<file path="config.mk">
export PLATFORM = ihp-sg13g2
export DESIGN_NAME = qdec_nal_epb_filter
export DESIGN_NICKNAME = d
export VERILOG_FILES = /design/src/rtl/qdec_nal_epb_filter.sv
export SDC_FILE = /design/constraint.sdc
export NUM_CORES = 1
export LEC_CHECK = 0
export ABC_AREA = 1
export BUFFER_PORTS_ARGS = -buffer_cell sg13g2_buf_2
export CAP_MARGIN = 20
export CELL_PAD_IN_SITES_DETAIL_PLACEMENT = 1
export CELL_PAD_IN_SITES_GLOBAL_PLACEMENT = 2
export CORE_MARGIN = 17
export CORE_UTILIZATION = 36
export DETAILED_ROUTE_END_ITERATION = 10
export PLACE_DENSITY_LB_ADDON = 0.1
export SYNTH_ARGS = -nofsm -noshare
export SYNTH_HDL_FRONTEND = slang
export SYNTH_SLANG_ARGS = --single-unit
export TNS_END_PERCENT = 1
</file>
<file path="constraint.sdc">
create_clock -name clk -period 2.05 [get_ports clk]
set_input_delay 0.41 -clock clk [delete_from_list [all_inputs] [get_ports clk]]
set_output_delay 0.41 -clock clk [all_outputs]
set_load 0.02 [all_outputs]
</file>
<file path="src/rtl/qdec_nal_epb_filter.sv">
// qdec_nal_epb_filter
// Annex-B byte-stream pre-processor that sits in front of the CABAC
// bitstream fetch port. It finds start codes, drops the start-code prefixes
// and trailing zeros, removes emulation-prevention bytes (00 00 03), and
// delivers clean RBSP bytes on a valid/ready interface.
//
// Ports:
//   clk, rst                       clock, synchronous active-high reset
//   raw_byte/raw_vld/raw_last      raw Annex-B input, raw_rdy is its ready
//   out_byte/out_vld/out_sof       RBSP output register, out_rdy is its ready
//   nal_start                      pulse when a start code completes
//   nal_end                        pulse after the byte marked raw_last is done
//   epb_cnt                        saturating count of removed EPBs
//   err_forbidden                  sticky flag for illegal 00 00 0x sequences
//
// Optional build macro QDEC_NAL_HDR_STRIP_EN: the two NAL header bytes after
// each start code are consumed internally and decoded onto nal_unit_type,
// nuh_layer_id and temporal_id instead of being emitted.
module qdec_nal_epb_filter #(
  parameter int ZCNT_W    = 8,
  parameter int EPB_CNT_W = 16
) (
  input  logic                 clk,
  input  logic                 rst,
  input  logic [7:0]           raw_byte,
  input  logic                 raw_vld,
  input  logic                 raw_last,
  output logic                 raw_rdy,
  output logic [7:0]           out_byte,
  output logic                 out_vld,
  input  logic                 out_rdy,
  output logic                 out_sof,
  output logic                 nal_start,
  output logic                 nal_end,
  output logic [EPB_CNT_W-1:0] epb_cnt,
  output logic                 err_forbidden
`ifdef QDEC_NAL_HDR_STRIP_EN
  ,
  output logic [5:0]           nal_unit_type,
  output logic [5:0]           nuh_layer_id,
  output logic [2:0]           temporal_id
`endif
);

  typedef enum logic [1:0] {SEEK, PASS, FLUSH} state_e;

  localparam logic [ZCNT_W-1:0] ZMAX = '1;
  localparam logic [ZCNT_W-1:0] ZTWO = ZCNT_W'(2);

  state_e                 state_q, state_d;
  logic [ZCNT_W-1:0]      zcnt_q, zcnt_d;
  logic                   sof_pend_q, sof_pend_d;
  logic [7:0]             pend_byte_q, pend_byte_d;
  logic                   pend_vld_q, pend_vld_d;   // a data byte follows the zeros
  logic                   last_q, last_d;           // flush was entered by the last byte
  logic [7:0]             out_byte_q, out_byte_d;
  logic                   out_vld_q, out_vld_d;
  logic                   out_sof_q, out_sof_d;
  logic                   nal_start_q, nal_start_d;
  logic                   nal_end_q, nal_end_d;
  logic [EPB_CNT_W-1:0]   epb_cnt_q, epb_cnt_d;
  logic                   err_q, err_d;

  logic                   slot_free, raw_fire, emit_en, strip, flush_done;
  logic [7:0]             emit_byte;
  logic [ZCNT_W-1:0]      zcnt_inc;

`ifdef QDEC_NAL_HDR_STRIP_EN
  logic [1:0]             hdr_left_q, hdr_left_d;
  logic [5:0]             nut_q, nut_d;
  logic [5:0]             layer_q, layer_d;
  logic [2:0]             tid_q, tid_d;
`endif

  // State register
  always_ff @(posedge clk) begin
    if (rst) begin
      state_q     <= SEEK;
      zcnt_q      <= '0;
      sof_pend_q  <= 1'b0;
      pend_byte_q <= 8'h00;
      pend_vld_q  <= 1'b0;
      last_q      <= 1'b0;
      out_byte_q  <= 8'h00;
      out_vld_q   <= 1'b0;
      out_sof_q   <= 1'b0;
      nal_start_q <= 1'b0;
      nal_end_q   <= 1'b0;
      epb_cnt_q   <= '0;
      err_q       <= 1'b0;
`ifdef QDEC_NAL_HDR_STRIP_EN
      hdr_left_q  <= 2'd0;
      nut_q       <= 6'd0;
      layer_q     <= 6'd0;
      tid_q       <= 3'd0;
`endif
    end else begin
      state_q     <= state_d;
      zcnt_q      <= zcnt_d;
      sof_pend_q  <= sof_pend_d;
      pend_byte_q <= pend_byte_d;
      pend_vld_q  <= pend_vld_d;
      last_q      <= last_d;
      out_byte_q  <= out_byte_d;
      out_vld_q   <= out_vld_d;
      out_sof_q   <= out_sof_d;
      nal_start_q <= nal_start_d;
      nal_end_q   <= nal_end_d;
      epb_cnt_q   <= epb_cnt_d;
      err_q       <= err_d;
`ifdef QDEC_NAL_HDR_STRIP_EN
      hdr_left_q  <= hdr_left_d;
      nut_q       <= nut_d;
      layer_q     <= layer_d;
      tid_q       <= tid_d;
`endif
    end
  end

  assign slot_free = !out_vld_q || out_rdy;
  assign raw_fire  = raw_vld && raw_rdy;
  assign zcnt_inc  = (zcnt_q == ZMAX) ? zcnt_q : zcnt_q + ZCNT_W'(1);

  // Next-state logic
  always_comb begin
    state_d     = state_q;
    zcnt_d      = zcnt_q;
    sof_pend_d  = sof_pend_q;
    pend_byte_d = pend_byte_q;
    pend_vld_d  = pend_vld_q;
    last_d      = last_q;
    epb_cnt_d   = epb_cnt_q;
    err_d       = err_q;
    nal_start_d = 1'b0;
    nal_end_d   = 1'b0;
    emit_en     = 1'b0;
    emit_byte   = raw_byte;
    flush_done  = 1'b0;
    strip       = 1'b0;
`ifdef QDEC_NAL_HDR_STRIP_EN
    hdr_left_d  = hdr_left_q;
    nut_d       = nut_q;
    layer_d     = layer_q;
    tid_d       = tid_q;
`endif

    case (state_q)
      SEEK: begin
        if (raw_fire) begin
          if (raw_byte == 8'h00) begin
            zcnt_d = zcnt_inc;
          end else if (raw_byte == 8'h01 && zcnt_q >= ZTWO) begin
            nal_start_d = 1'b1;
            sof_pend_d  = 1'b1;
            zcnt_d      = '0;
            state_d     = raw_last ? SEEK : PASS;
`ifdef QDEC_NAL_HDR_STRIP_EN
            hdr_left_d  = 2'd2;
`endif
          end else begin
            zcnt_d = '0;
          end
          if (raw_last) begin
            zcnt_d    = '0;
            nal_end_d = 1'b1;
          end
        end
      end

      PASS: begin
        if (raw_fire) begin
          if (raw_byte == 8'h00) begin
            // Zeros are held until we know whether they start a start code,
            // precede an EPB, or are real data.
            if (raw_last) begin
              zcnt_d    = '0;
              state_d   = SEEK;
              nal_end_d = 1'b1;
            end else begin
              zcnt_d = zcnt_inc;
            end
          end else if (raw_byte == 8'h01 && zcnt_q >= ZTWO) begin
            // Start code: held zeros were trailing_zero_8bits, drop them.
            nal_start_d = 1'b1;
            sof_pend_d  = 1'b1;
            zcnt_d      = '0;
`ifdef QDEC_NAL_HDR_STRIP_EN
            hdr_left_d  = 2'd2;
`endif
            if (raw_last) begin
              state_d   = SEEK;
              nal_end_d = 1'b1;
            end
          end else if (raw_byte == 8'h03 && zcnt_q == ZTWO) begin
            // EPB: replay the two zeros, drop the 03 itself.
            if (epb_cnt_q != '1) epb_cnt_d = epb_cnt_q + EPB_CNT_W'(1);
            pend_vld_d = 1'b0;
            last_d     = raw_last;
            state_d    = FLUSH;
          end else begin
            if ((raw_byte == 8'h03 && zcnt_q > ZTWO) ||
                (raw_byte == 8'h02 && zcnt_q >= ZTWO)) begin
              err_d = 1'b1;
            end
            if (zcnt_q == '0) begin
              emit_en   = 1'b1;
              emit_byte = raw_byte;
              if (raw_last) begin
                state_d   = SEEK;
                nal_end_d = 1'b1;
              end
            end else begin
              pend_byte_d = raw_byte;
              pend_vld_d  = 1'b1;
              last_d      = raw_last;
              state_d     = FLUSH;
            end
          end
        end
      end

      FLUSH: begin
        if (slot_free) begin
          emit_en = 1'b1;
          if (zcnt_q != '0) begin
            emit_byte  = 8'h00;
            zcnt_d     = zcnt_q - ZCNT_W'(1);
            // An EPB flush has nothing after its zeros, so leave on the last one.
            flush_done = (zcnt_q == ZCNT_W'(1)) && !pend_vld_q;
          end else begin
            emit_byte  = pend_byte_q;
            flush_done = 1'b1;
          end
          if (flush_done) begin
            zcnt_d     = '0;
            pend_vld_d = 1'b0;
            last_d     = 1'b0;
            state_d    = last_q ? SEEK : PASS;
            nal_end_d  = last_q;
          end
        end
      end

      default: state_d = SEEK;
    endcase

`ifdef QDEC_NAL_HDR_STRIP_EN
    strip = (hdr_left_q != 2'd0);
    if (emit_en && strip) begin
      // Header bytes are decoded here; sof_pend stays set for the first payload byte.
      hdr_left_d = hdr_left_q - 2'd1;
      if (hdr_left_q == 2'd2) begin
        nut_d      = emit_byte[6:1];
        layer_d[5] = emit_byte[0];
        if (emit_byte[7]) err_d = 1'b1;
      end else begin
        layer_d[4:0] = emit_byte[7:3];
        tid_d        = emit_byte[2:0] - 3'd1;
      end
    end
`endif

    // Output register: holds until accepted, reloads only when a byte is emitted.
    out_vld_d  = out_vld_q && !out_rdy;
    out_byte_d = out_byte_q;
    out_sof_d  = out_sof_q;
    if (emit_en && !strip) begin
      out_vld_d  = 1'b1;
      out_byte_d = emit_byte;
      out_sof_d  = sof_pend_q;
      sof_pend_d = 1'b0;
    end
  end

  // Outputs
  always_comb begin
    raw_rdy = !rst && (state_q != FLUSH) && slot_free;
  end

  assign out_byte      = out_byte_q;
  assign out_vld       = out_vld_q;
  assign out_sof       = out_sof_q;
  assign nal_start     = nal_start_q;
  assign nal_end       = nal_end_q;
  assign epb_cnt       = epb_cnt_q;
  assign err_forbidden = err_q;
`ifdef QDEC_NAL_HDR_STRIP_EN
  assign nal_unit_type = nut_q;
  assign nuh_layer_id  = layer_q;
  assign temporal_id   = tid_q;
`endif

endmodule

</file>
==> flow_metrics.env <==
export IMPL_yosys_register_bits=50
export IMPL_whs_path_depth=2
export IMPL_cts_made_buffers=9
export IMPL_dp_hpwl_um=8700
export IMPL_fin_setup_tns_ns=0
export IMPL_vias_per_cell=5.31
export IMPL_io_pins=43
export IMPL_gp_routability_congestion=0.480
export IMPL_ys_types=26
export IMPL_outcome="finished, final reports clean"
export IMPL_cts_resized=0
export IMPL_min_period_over_period_pct=84.6
export IMPL_hold_viol_final=0
export IMPL_grt_pass1_wl_um=18100
export IMPL_maxCapViolations=0
export IMPL_pre_cts_slack_ns=0.0655
export IMPL_critical_path_buf_inv_count=2
export IMPL_synth_warning_count=1
export IMPL_cts_sinks=50
export IMPL_cp_depth=12
export IMPL_antenna_found_initial=0
export IMPL_final_max_slew_violation_count=0
export IMPL_whs_ns=0.295
export IMPL_max_freq_ghz=0.577
export IMPL_tapcell_inserted=0
export IMPL_place_area_mm2=0.00602
export IMPL_path_max_fanout=8
export IMPL_synth_largest_area_cell="dfrbpq_1"
export IMPL_pwr_share_seq_pct=66.4
export IMPL_drv_fanout=0
export IMPL_max_slew_worst_pin_slew_ns=0.355
export IMPL_portBuffers=42
export IMPL_antennaDiodeCount=0
export IMPL_insertion_delay_ns=0.24
export IMPL_die_area_mm2=0.0239
export IMPL_synth_top_cell_area_share_pct=46.7
export IMPL_drive_gt1_share_pct=13.1
export IMPL_grt_use_total_pct=6.47
export IMPL_mostFrequentLayoutCells="inv_1, nor2_1, dfrbpq_1, tiehi, buf_2"
export IMPL_die_w_um=155
export IMPL_total_leakage_power_nw=455
export IMPL_setup_viol=0
export IMPL_nets=520
export IMPL_synth_area_top_cells="dfrbpq_1, nor2_1, inv_1"
export IMPL_critPathKind="register to register"
export IMPL_h_tree_depth=3
export IMPL_cp_cell_sequence="nand2_2 > nor3_2 > nand4_1 > buf_2 > nor2_2 > nand3_1 > nor3_2 > nand3_1 > buf_2 > nand2_1 > nand2_1 > a21oi_1"
export IMPL_crit_required_ns=2.16
export IMPL_power_frac_clock_pct=18.7
export IMPL_power_density_mw_per_mm2=352
export IMPL_worst_slack_ns=0.316
export IMPL_syn_to_final_growth_pct=18.2
export IMPL_cts_tree="built"
export IMPL_syn_area_per_cell_um2=13.4
export IMPL_die_h_um=155
export IMPL_reg2reg_depth=12
export IMPL_start_util_pct=37.3
export IMPL_rows=31
export IMPL_finalInstanceArea_mm2=0.00620
export IMPL_vdd_ir_drop_max_v=0.00412
export IMPL_synth_cells=392
export IMPL_gr_total_overflow=0
export IMPL_drt_initial_drc_count=117
export IMPL_cp_top_family="simple AND/OR/NAND/NOR gates"
export IMPL_wl_per_cell_um=21.5
export IMPL_clkTransAtPathRegs_ns=0.05
export IMPL_hold_path_class="register to register"
export IMPL_worst_clock_skew_ns=0.00846
export IMPL_final_min_clock_period_ns=1.73
export IMPL_max_slew_margin_rel_pct=85.8
export IMPL_cts_root_buf="buf_4"
export IMPL_p_sw_share_pct=22.4
export IMPL_ys_seq_area_share_pct=46.7
export IMPL_comb_power_share_pct=14.9
export IMPL_crit_slowest_cell="dfrbpq_1"
export IMPL_drt_pass1_iter_count=4
export IMPL_p_int_w=0.00169
export IMPL_endpoint_kind="register"
export IMPL_arrival_ns=1.85
export IMPL_netlist_area_mm2=0.00524
export IMPL_rsz0062_at_grt="false"
export IMPL_num_vias=2712
export IMPL_cts_setup_buffers=0
export IMPL_drcViolationCount=0
export IMPL_cts_hold_buf=0
export IMPL_grt_pass1_vias=3005
export IMPL_layout_commonest_cell="inv_1"
export IMPL_ant_nets=0
export IMPL_grt_max_degree=9
export IMPL_worstSetupStartpointType="register"
export IMPL_clock_path_buffers=2
export IMPL_slowest_delay_ns=0.23
export IMPL_wirelength_um=11000
export IMPL_power_switching_w=0.000490
export IMPL_core_mm2=0.0141
final cells by class:
| cell class | count | area (um2) |
|---|---|---|
| Fill cell | 1085 | 7870 |
| Sequential cell | 50 | 2450 |
| Multi-Input combinational cell | 256 | 2250 |
| Timing Repair Buffer | 67 | 570 |
| Inverter | 73 | 401 |
| Tie cell | 50 | 363 |
| Clock buffer | 9 | 131 |
| Clock inverter | 6 | 32.7 |
stage by stage:
stage | utilization (%) | power [W] | std cells
2_1_floorplan | - | 0.00169 | 441
3_3_place_gp | 42.8 | 0.00179 | 494
3_5_place_dp | 42.8 | 0.00179 | 494
4_1_cts | 43.9 | 0.00221 | 509
5_1_grt | 44.1 | 0.00229 | 511
6_report | 44.1 | 0.00218 | 511
worst register-to-register path: cells and delay by family (launching register included):
family | cells | stage delay (ns)
AND/OR/NAND/NOR | 9 | 1.03
buffers and inverters | 2 | 0.28
flip-flops | 1 | 0.23
AO/OA/AOI/OAI | 1 | 0.07
synth_stat cells, drive strengths merged:
master / count
a21o: 1
a21oi: 41
a221oi: 1
a22oi: 9
and3: 3
buf: 12
dfrbpq: 50
inv: 73
nand2: 43
nand2b: 1
nand3: 22
nand4: 5
nor2: 58
nor2b: 11
nor3: 24
o21ai: 35
tiehi: 1
xnor2: 1
xor2: 1
worst paths after layout:
path                                     start        endpoint  slack (ns)
worst max-delay path                epb_cnt[0]      epb_cnt[1]        0.32
worst min-delay path            pend_byte_q[5]  pend_byte_q[5]        0.30
worst max register to register      epb_cnt[0]      epb_cnt[1]        0.32
worst min register to register  pend_byte_q[5]  pend_byte_q[5]        0.30
metal layers:
layer   global-route usage (%)  up-vias  wire, um
Metal1                       -     1489         -
Metal2                    15.4     1209      5850
Metal3                    11.0       14      5090
Metal4                       0        0        68
Metal5                       0        -         0
registers in the layout, indices dropped and copies added (netlist names):
register and cells:
zcnt_q 8, pend_byte_q 8, sof_pend_q 1, nal_end 1, out_vld 1, err_forbidden 1, nal_start 1, state_q 2
out_sof 1, last_q 1, epb_cnt 16, pend_vld_q 1, out_byte 8
cells by family (layout without fill, tap and decap cells):
group	after synthesis	after routing	share of synthesized area, %
other	1	50	0.138
XOR/XNOR	2	2	0.554
AND/OR/NAND/NOR	167	167	26.8
buffers and inverters	85	155	10.2
flip-flops	50	50	46.7
AO/OA/AOI/OAI	87	87	15.5
power groups by stage:
stage | clock network [W] | logic (W) | registers, W
after CTS | 0.000435 | 0.000325 | 0.00145
after floorplan | 0 | 0.000218 | 0.00147
after global placement | 0 | 0.000322 | 0.00147
after global routing | 0.000470 | 0.000369 | 0.00145
final | 0.000409 | 0.000324 | 0.00145
after detailed placement | 0 | 0.000323 | 0.00147
Note: power is estimated with default switching activity, not from simulation.
